<file path="src/rtl/aes_host_if.sv">
// aes_host_if: host-side initiator for the AES round-sequencing core.
// Accepts one block request per handshake, starts the core, captures the four
// result columns during the final round and returns them on a response
// channel. A watchdog aborts an operation that never signals done.
module aes_host_if #(
   parameter int unsigned TIMEOUT_CYCLES = 1023
) (
   input  logic         clk,
   input  logic         reset_n,
   input  logic         req_valid,
   output logic         req_ready,
   input  logic [1:0]   req_mode,
   input  logic         req_enc_dec,
   output logic         resp_valid,
   input  logic         resp_ready,
   output logic [127:0] resp_data,
   output logic         resp_err,
   output logic [1:0]   core_mode,
   output logic         core_enc_dec,
   output logic [3:0]   core_round_amount,
   output logic         core_start,
   output logic         core_abort,
   input  logic [3:0]   core_round,
   input  logic [1:0]   core_radix_sel,
   input  logic         core_done,
   input  logic [31:0]  core_col_in
);

   // Last watchdog value that still allows one more BUSY cycle.
   localparam logic [15:0] WD_LAST = 16'(TIMEOUT_CYCLES - 1);

   typedef enum logic [1:0] {
      IDLE  = 2'd0,
      START = 2'd1,
      BUSY  = 2'd2,
      RESP  = 2'd3
   } state_e;

   state_e           state_q,     state_d;
   logic [1:0]       mode_q,      mode_d;
   logic             enc_dec_q,   enc_dec_d;
   logic [3:0]       round_amt_q, round_amt_d;
   logic [3:0][31:0] col_q,       col_d;
   logic [15:0]      wd_q,        wd_d;
   logic             err_q,       err_d;
   logic             abort_q,     abort_d;

   // Next-state, capture and watchdog logic.
   always_comb begin
      // NOTE: every _d is given its hold value first, so no branch of the case can infer a latch.
      state_d     = state_q;
      mode_d      = mode_q;
      enc_dec_d   = enc_dec_q;
      round_amt_d = round_amt_q;
      col_d       = col_q;
      wd_d        = wd_q;
      err_d       = err_q;
      abort_d     = 1'b0;

      case (state_q)
         IDLE: begin
            if (req_valid) begin
               mode_d    = req_mode;
               enc_dec_d = req_enc_dec;
               case (req_mode)
                  2'b00:   round_amt_d = 4'd10;
                  2'b01:   round_amt_d = 4'd12;
                  2'b10:   round_amt_d = 4'd14;
                  default: round_amt_d = 4'd0;
               endcase
               if (req_mode == 2'b11) begin
                  // Illegal key size: answer with an error, never start the core.
                  err_d   = 1'b1;
                  col_d   = '0;
                  state_d = RESP;
               end else begin
                  err_d   = 1'b0;
                  state_d = START;
               end
            end
         end

         START: begin
            col_d   = '0;
            wd_d    = '0;
            state_d = BUSY;
         end

         BUSY: begin
            if (wd_q != 16'hFFFF) begin
               wd_d = wd_q + 16'd1;
            end
            if (core_done) begin
               // Done wins over a coincident timeout; the last beat lands in slot 3.
               col_d[3] = core_col_in;
               err_d    = 1'b0;
               state_d  = RESP;
            end else begin
               if (core_round == round_amt_q) begin
                  col_d[core_radix_sel] = core_col_in;
               end
               if (wd_q >= WD_LAST) begin
                  abort_d = 1'b1;
                  err_d   = 1'b1;
                  col_d   = '0;
                  state_d = RESP;
               end
            end
         end

         RESP: begin
            if (resp_ready) begin
               state_d = IDLE;
            end
         end

         default: state_d = IDLE;
      endcase
   end

   // State and datapath registers.
   always_ff @(posedge clk or negedge reset_n) begin
      if (!reset_n) begin
         state_q     <= IDLE;
         mode_q      <= '0;
         enc_dec_q   <= 1'b0;
         round_amt_q <= '0;
         // NOTE: the column store is reset too, so data from an interrupted operation never reappears.
         col_q       <= '0;
         wd_q        <= '0;
         err_q       <= 1'b0;
         abort_q     <= 1'b0;
      end else begin
         // NOTE: non-blocking assignments keep every register sampling the pre-edge values.
         state_q     <= state_d;
         mode_q      <= mode_d;
         enc_dec_q   <= enc_dec_d;
         round_amt_q <= round_amt_d;
         col_q       <= col_d;
         wd_q        <= wd_d;
         err_q       <= err_d;
         abort_q     <= abort_d;
      end
   end

   assign req_ready         = (state_q == IDLE);
   assign resp_valid        = (state_q == RESP);
   assign core_start        = (state_q == START);
   assign core_abort        = abort_q;
   assign resp_err          = err_q;
   assign core_mode         = mode_q;
   assign core_enc_dec      = enc_dec_q;
   assign core_round_amount = round_amt_q;
   assign resp_data         = {col_q[0], col_q[1], col_q[2], col_q[3]};

endmodule

</file>
<file path="config.mk">
export PLATFORM = ihp-sg13g2
export DESIGN_NAME = aes_host_if
export DESIGN_NICKNAME = d
export VERILOG_FILES = /design/src/rtl/aes_host_if.sv
export SDC_FILE = /design/constraint.sdc
export NUM_CORES = 1
export LEC_CHECK = 0
export BUFFER_PORTS_ARGS = -buffer_cell sg13g2_buf_2
export CAP_MARGIN = 20
export CORE_MARGIN = 20
export CORE_UTILIZATION = 45
export CTS_CLUSTER_SIZE = 7
export DETAILED_ROUTE_END_ITERATION = 12
export GPL_TIMING_DRIVEN = 0
export PLACE_DENSITY = 0.7
export SKIP_CTS_REPAIR_TIMING = 1
export SYNTH_ARGS = -nofsm -noshare
export SYNTH_HDL_FRONTEND = slang
export SYNTH_SLANG_ARGS = --single-unit
</file>
<file path="constraint.sdc">
create_clock -name clk -period 3.15 [get_ports clk]
set_input_delay 0.63 -clock clk [delete_from_list [all_inputs] [get_ports clk]]
set_output_delay 0.63 -clock clk [all_outputs]
set_load 0.01 [all_outputs]
</file>
==> results.toml, run 1 <==
[outcome]
status = "complete, but fails checks"
violations = "max-fanout violations"

[yosys]
syn_nets = 699
synth.avg_cell_area_um2 = 19.8
ys_seq_area_share_pct = 58.2
synth_area_leader_cell = "dfrbpq_1"
synthCells = 653
synth.top_cell.area_share_pct = 58.2
synth_seq_cells = 154
synth_area_leaders = "dfrbpq_1 (58%), a21o_1 (10%), nor3_1 (7.0%)"
synthFlopType = "dfrbpq_1"
ys_types = 34
netlist_area_um2 = 13000
ys_warn_count = 1

[finish]
area_delta_synth_final_pct = 28.8
drive_above_1_share_pct = 28.2
nets = 1006
multi_input_area_um2 = 4740
regArea_um2 = 7540
layoutNonFillerInstCount = 964
fin_area_um2 = 16700
num-fill-cells = 1479
diodes = 0

[sta]
finalSetupTns_ps = 0
hold_viol = 0
rsz0062_at_grt = "no"
worstMarginPinSlew_ps = 339
fin_worst_skew_ps = 6.58
drv_slew = 0
setup_violations = 0
drv_fanout = 1
slew_headroom_pct = 86.5
period_share_pct = 64.2
finalWorstSetupSlack_ps = 1130
max_freq_ghz = 0.494
fin_crit_ps = 2020

[detailed_routing]
wirelength_um = 32600
dr.pass1.iters = 4
wl_per_cell_um = 33.8
first_iter_violations = 341
drc = 0
vias_per_cell = 6.20
dr_total_vias = 5981
final_antenna_net_count = 0

[clocking]
cts.path.max_buffers = 3
path_clk_slew_ps = 30
clk_latency_ps = 370
clock-sinks = 154
htreeDepth = 5
cts_tree = "built"
root_buffer = "buf_8"
numCtsBuffers = 49

[floorplan]
core_area_um2 = 28200
fp.dieH_um = 210
nWellTaps = 0
initial_utilization_pct = 46.0
pin_count = 186
rows = 44
dieArea_um2 = 44000
die_x_um = 210

[power_and_ir_drop]
ir_drop_mv = 7.75
cellLeakagePower_nw = 839
p_per_area_nw_per_um2 = 415
power_mw = 6.93

[placed_design]
io_buffer_count = 183
dpl_cell_area_um2 = 15100
place.gp.congestion = 0.600
place.detailed.instances = 909
post-dp-hpwl_um = 25400
dp_slack_ps = 904

[setup_path]
worstSetupEndpointType = "output port"
cpMaxStageDelayCell = "buf_1"
cp_num_buf_inv = 5
path_max_fanout = 8
cp_top_family = "buffers and inverters"
crit_required_ps = 2520
path_cells = "buf_2 > buf_1 > buf_1 > nand2b_1 > inv_1 > buf_2"
worstSetupPathType = "reg -> out"
cp.arrival_ps = 1390
worst_setup_path_start_kind = "register"
cpPeakStageDelay_ps = 190

[grt]
grt_max_degree = 17
grt_pass1_wl_um = 48400
antenna_found_initial = 0
overflow = 0
grt_pass1_vias = 6356
track_usage_pct = 9.88

[hold_path]
min-delay-path-class = "reg -> reg"

[job]
drv_cap = 0
[layout by cell type (no fill, tap or decap), types with 2 or more instances in the layout]
master / count
buf_2: 209
dfrbpq_1: 154
a21o_1: 102
nor3_1: 100
buf_1: 98
and2_1: 43
nand2b_1: 41
mux2_1: 39
buf_8: 34
buf_16: 19
nand3_1: 18
inv_1: 16
nand2_1: 15
o21ai_1: 13
nor2_1: 12
a21oi_1: 9
nand3b_1: 5
and4_1: 4
a221oi_1: 4
nor2b_1: 4
xor2_1: 3
nand4_1: 3
and3_1: 3
a22oi_1: 3
buf_4: 2
nor4_2: 2
nor2b_2: 2
[per-layer routing]
layer   wire length [um]  share of wire [%]  global-route usage (%)  up-vias
Metal4              1090                3.3                  0.0301        0
Metal2             16600                 51                    24.2     2839
Metal3             14900                 46                    16.1      113
Metal1                 -                  -                       -     3029
Metal5                 0                  0                       0        -
[path summary, 6_finish.rpt]
| kind | from | end | slack, ps | cells after the start |
|---|---|---|---|---|
| worst max-delay path | state_q[0]$_DFFE_PN0P_ | core_start | 1130 | 6 |
| worst min-delay path | core_round_amount[2]$_DFFE_PN0P_ | core_round_amount[2]$_DFFE_PN0P_ | 300 | 2 |
| worst max register to register | wd_q[6]$_DFFE_PN0P_ | resp_data[87]$_DFFE_PN0P_ | 1250 | 11 |
| worst min register to register | core_round_amount[2]$_DFFE_PN0P_ | core_round_amount[2]$_DFFE_PN0P_ | 300 | 2 |
| max in group asynchronous | reset_n | resp_data[111]$_DFFE_PN0P_ | 1620 | 5 |
| min in group asynchronous | reset_n | resp_data[9]$_DFFE_PN0P_ | 790 | 3 |
[logic make-up (layout without fill, tap and decap cells)]
family | after synthesis | count (layout) | synth area share [%]
AO/OA/AOI/OAI | 132 | 132 | 12.4
XOR/XNOR | 4 | 4 | 0.448
buffers and inverters | 67 | 378 | 5.10
flip-flops | 154 | 154 | 58.2
multiplexers | 39 | 39 | 5.46
other | 1 | 1 | 0.0560
AND/OR/NAND/NOR | 256 | 256 | 18.3
[Yosys cell counts, types with 4 or more instances]
master / n
and2_1: 43
nand2_1: 15
buf_2: 26
mux2_1: 39
o21ai_1: 13
buf_1: 25
and4_1: 4
nor3_1: 100
nor2_1: 12
a21o_1: 102
inv_1: 10
nand3b_1: 5
nand3_1: 18
dfrbpq_1: 154
nand2b_1: 41
a21oi_1: 9
a221oi_1: 4
nor2b_1: 4
[state kept, by name, summed over array words and instances, names as in the netlist]
signal / cells
core_enc_dec: 1
core_mode: 2
wd_q: 16
core_abort: 1
resp_err: 1
resp_data: 128
state_q: 2
core_round_amount: 3
[worst register-to-register path: stages (launching register included)]
cell and delay (ps):
dfrbpq_1 210, and4_1 210, nand3_1 160, nand3_1 80, buf_2 90, buf_1 150, buf_4 140, buf_1 180
buf_2 150, buf_1 180, nor3_1 100, a21o_1 120
[where the power goes]
part           internal (mW)  switching [mW]
clock                   1.51           0.671
sequential              3.00          0.0898
combinational          0.762           0.900
[cell type report]
class,count,area share (%)
clock buffers,49,9.02
plain buffers,57,3.63
repair buffers,256,13.1
inverters,10,0.326
multi-input cells,431,28.4
tie cells,1,0.0435
clock inverters,6,0.196
flip-flops and latches,154,45.2
[stage by stage]
stage	hold WS (ps)	utilization, %
after floorplan	283	-
after global placement	293	51.9
after detailed placement	297	53.7
after CTS	305	59.2
after global routing	313	59.2
final	304	59.2
(Power assumes the default switching activity.)
==> run 2, diff against run 1 <==
==> constraint.sdc (replaced) <==
create_clock -name clk -period 2 [get_ports clk]
set_input_delay 0.4 -clock clk [delete_from_list [all_inputs] [get_ports clk]]
set_output_delay 0.4 -clock clk [all_outputs]
set_load 0.01 [all_outputs]
==> results.toml, run 2 (synthesis gave the netlist of run 1 again) <==
[sta]
max_freq_ghz = 0.552
fin_crit_ps = 1810
period_share_pct = 90.6
drv_fanout = 1
fin_worst_skew_ps = 6.53
hold_ws_ps = 173
drv_slew = 0
worstMarginPinSlew_ps = 339
hold_viol = 0
setup_violations = 0
slew_headroom_pct = 86.5
finalWorstSetupSlack_ps = 188
rsz0062_at_grt = "no"

[finish]
layout_commonest_cell = "buf_2"
drive_above_1_share_pct = 28.5
num-fill-cells = 1479
regArea_um2 = 7540
area_delta_synth_final_pct = 28.8
largest_register_ffs = 128
multi_input_area_um2 = 4740
layoutNonFillerInstCount = 964
postLayoutCoreUtil_pct = 59.2
final_cell_mix = "buf_2 (212), dfrbpq_1 (154), a21o_1 (102)"
nets = 1006
diodes = 0

[placed_design]
place.detailed.instances = 909
io_buffer_count = 183
dp_slack_ps = -15.8
place.gp.congestion = 0.600
post-dp-hpwl_um = 25400

[outcome]
violations = "max-fanout violations"
status = "complete, but fails checks"

[floorplan]
die_x_um = 210
pin_count = 186
core_area_um2 = 28200
fp.dieH_um = 210
dieArea_um2 = 44000
nWellTaps = 0
rows = 44
initial_utilization_pct = 46.0

[detailed_routing]
dr_total_vias = 5988
wirelength_um = 32600
dr.pass1.iters = 4
vias_per_cell = 6.21
first_iter_violations = 329
drc = 0
final_antenna_net_count = 0
wl_per_cell_um = 33.8

[power_and_ir_drop]
cellLeakagePower_nw = 839
power.share.combinational_pct = 24.0
p_sw_share_pct = 23.9
netSwitchingPower_mw = 2.61
p_per_area_nw_per_um2 = 654
intPower_mw = 8.31
p_seq_share_pct = 44.5
ir_drop_mv = 13.7
clkPwrFrac_pct = 31.5

[clocking]
cts_tree = "built"
cts.path.max_buffers = 3
path_clk_slew_ps = 30
numCtsBuffers = 49
clk_latency_ps = 370
root_buffer = "buf_8"
htreeDepth = 5
clock-sinks = 154

[hold_path]
min-delay-path-class = "in -> reg"
hp-start = "resp_ready"

[job]
drv_cap = 0

[setup_path]
worstSetupEndpointType = "register"
cp.arrival_ps = 2070
crit_required_ps = 2260
path_max_fanout = 8
worst_setup_path_start_kind = "register"
worstSetupPathType = "reg -> reg"
worstReg2RegStart = "wd_q[6]$_DFFE_PN0P_"
crit_start = "wd_q[6]$_DFFE_PN0P_"

[grt]
overflow = 0
grt_pass1_wl_um = 48400
grt_pass1_vias = 6356
track_usage_pct = 9.88
antenna_found_initial = 0
grt_max_degree = 17
==> run 2: changes by cell type in the layout (fill, tap and decap cells not counted) <==
cell,delta
buf_1,-3
buf_2,+3
==> run 2: routing by layer <==
layer   wire length [um]  GRT usage, %  vias to the layer above  part of all wire (%)
Metal1                 -             -                     3030                     -
Metal4              1190        0.0301                        0                   3.6
Metal3             14900          16.1                      124                    46
Metal2             16500          24.2                     2834                    51
Metal5                 0             0                        -                     0
==> run 2: final timing paths <==
| path | slack [ps] | end | cells after the start |
|---|---|---|---|
| max in group asynchronous | 710 | resp_data[111]$_DFFE_PN0P_ | 5 |
| max | 190 | resp_data[101]$_DFFE_PN0P_ | 11 |
| min | 170 | state_q[1]$_DFFE_PN0P_ | 2 |
| min in group asynchronous | 550 | resp_data[9]$_DFFE_PN0P_ | 3 |
| min reg2reg | 300 | core_round_amount[2]$_DFFE_PN0P_ | 2 |
| max reg2reg | 190 | resp_data[101]$_DFFE_PN0P_ | 11 |
==> run 2: power by group through the flow <==
stage	clock network [mW]	logic, mW	registers [mW]
2_1_floorplan	0	1.56	4.93
3_3_place_gp	0	2.41	4.90
3_5_place_dp	0	2.62	4.89
4_1_cts	3.46	2.64	4.86
5_1_grt	3.61	2.86	4.89
6_report	3.43	2.62	4.86
==> run 2: per-stage QoR <==
| step | cell area, um2 | TNS, ps | power [mW] |
|---|---|---|---|
| floorplan | 13000 | 0 | 6.48 |
| global placement | 14600 | -79200 | 7.31 |
| detailed placement | 15100 | -199 | 7.51 |
| CTS | 16700 | 0 | 11.0 |
| global route | 16700 | 0 | 11.4 |
| finish | 16700 | 0 | 10.9 |
==> run 2: layout make-up <==
cell class	instances	area share [%]
buffer	57	3.63
sequential	154	45.2
multi-input combinational	431	28.4
clock buffer	49	9.01
clock inverter	6	0.196
inverter	10	0.326
timing repair buffer	256	13.2
tie	1	0.0435
==> run 2: critical path, stage by stage (launching register included) <==
cell and delay (ps):
dfrbpq_1 210, and4_1 210, nand3_1 160, nand3_1 80, buf_2 90, buf_1 150
buf_4 140, buf_2 130, buf_2 120, buf_1 180, nor3_1 100, a21o_1 110
==> run 3, diff against run 2 <==
--- a/config.mk
+++ b/config.mk
@@ -7,12 +7,14 @@
 export LEC_CHECK = 0
 export BUFFER_PORTS_ARGS = -buffer_cell sg13g2_buf_2
 export CAP_MARGIN = 20
-export CORE_MARGIN = 20
-export CORE_UTILIZATION = 45
+export CELL_PAD_IN_SITES_DETAIL_PLACEMENT = 1
+export CELL_PAD_IN_SITES_GLOBAL_PLACEMENT = 2
+export CORE_MARGIN = 24
+export CORE_UTILIZATION = 37
 export CTS_CLUSTER_SIZE = 7
 export DETAILED_ROUTE_END_ITERATION = 12
 export GPL_TIMING_DRIVEN = 0
-export PLACE_DENSITY = 0.7
+export PLACE_DENSITY_LB_ADDON = 0.1
 export SKIP_CTS_REPAIR_TIMING = 1
 export SYNTH_ARGS = -nofsm -noshare
 export SYNTH_HDL_FRONTEND = slang
==> results.toml, run 3 (synthesis gave the netlist of run 1 again) <==
[outcome]
status = "complete, but fails checks"
violations = "max-fanout violations"

[floorplan]
dieArea_um2 = 55300
nWellTaps = 0
core_area_um2 = 33900
pin_count = 186
die_x_um = 235
initial_utilization_pct = 38.2
fp.dieH_um = 235
rows = 48

[power_and_ir_drop]
p_per_area_nw_per_um2 = 662
ir_drop_mv = 13.7
cellLeakagePower_nw = 1110

[finish]
nets = 1008
layoutNonFillerInstCount = 966
largest_register_ffs = 128
area_delta_synth_final_pct = 29.1
fin_area_um2 = 16700
postLayoutCoreUtil_pct = 49.3
layout_commonest_cell = "buf_2"
drive_above_1_share_pct = 29.5
diodes = 0
final_cell_mix = "buf_2 (222), dfrbpq_1 (154), a21o_1 (102)"

[setup_path]
crit_top_cell = "buf_1"
crit_cells = 6
path_cells = "buf_1 > buf_1 > buf_1 > buf_1 > and2_1 > buf_2"
path_max_fanout = 8
worstSetupEndpointType = "output port"
cp.arrival_ps = 1430
crit_required_ps = 1600
cp_num_buf_inv = 5
worst_setup_path_start_kind = "register"
cpMaxStageDelayCell = "dfrbpq_1"
cp_top_family = "buffers and inverters"
worstSetupPathType = "reg -> out"
cpPeakStageDelay_ps = 210
rr_worst_depth = 8

[clocking]
cts.path.max_buffers = 3
htreeDepth = 5
root_buffer = "buf_8"
clock-sinks = 154
numCtsBuffers = 49
clk_latency_ps = 370
cts_tree = "built"
path_clk_slew_ps = 30

[grt]
grtUsagemetal2_pct = 22.1
grt_max_degree = 17
grt_pass1_vias = 6783
antenna_found_initial = 0
grt_pass1_wl_um = 54600
busiest_layer = "Metal2"
use_metal4_pct = 0
grt_use_metal3_pct = 14.4
overflow = 0
track_usage_pct = 8.94

[sta]
worstMarginPinSlew_ps = 352
fin_crit_ps = 1830
slew_headroom_pct = 86.0
hold_viol = 0
drv_fanout = 1
rsz0062_at_grt = "no"
period_share_pct = 91.5
drv_slew = 0
max_freq_ghz = 0.546
setup_violations = 0
fin_worst_skew_ps = 7.86

[hold_path]
hold_depth = 2
min-delay-path-class = "in -> reg"

[placed_design]
io_buffer_count = 183
place.detailed.instances = 911
post-dp-hpwl_um = 30200
place.gp.congestion = 0.570
dpl_cell_area_um2 = 15200

[detailed_routing]
wirelength_um = 37600
dr_total_vias = 6027
vias_per_cell = 6.24
final_antenna_net_count = 0
first_iter_violations = 263
dr.pass1.iters = 4
wl_per_cell_um = 38.9
drc = 0

[job]
drv_cap = 0
==> run 3: changes by cell type in the layout (fill, tap and decap cells not counted), sizes merged <==
cell,delta
buf,+2
==> run 3: worst paths after layout <==
kind | start | end | slack (ps)
worst max register to register | core_round_amount[3]$_DFFE_PN0P_ | resp_data[1]$_DFFE_PN0P_ | 190
worst min register to register | resp_data[60]$_DFFE_PN0P_ | resp_data[60]$_DFFE_PN0P_ | 310
worst min-delay path | resp_ready | state_q[1]$_DFFE_PN0P_ | 180
max in group asynchronous | reset_n | resp_data[3]$_DFFE_PN0P_ | 780
min in group asynchronous | reset_n | resp_data[121]$_DFFE_PN0P_ | 650
worst max-delay path | state_q[1]$_DFFE_PN0P_ | resp_valid | 170
==> run 3: layout make-up <==
type	count	area, um2
flip-flops and latches	154	7540
repair buffers	258	2230
clock buffers	49	1500
clock inverters	6	32.7
multi-input cells	431	4740
tie cells	1	7.26
fillers	2195	17200
inverters	10	54.4
plain buffers	57	606
==> run 3: stage by stage <==
step	hold slack, ps	setup WS [ps]	total power, mW	TNS (ps)
after global placement	293	-547	7.34	-75360
after global routing	168	33.8	11.5	0
after detailed placement	301	-94.3	7.63	-1520
final	176	169	11.1	0
after floorplan	283	474	6.48	0
after CTS	163	8.03	11.1	0
==> run 3: power by group <==
group          internal (mW)  switching [mW]
Clock                   2.38            1.09
Sequential              4.72           0.147
Combinational           1.23            1.50
==> run 3: routing by layer <==
| layer | routed length, um | vias up |
|---|---|---|
| Metal1 | - | 3026 |
| Metal2 | 20200 | 2944 |
| Metal3 | 17100 | 57 |
| Metal4 | 236 | 0 |
| Metal5 | 0 | - |
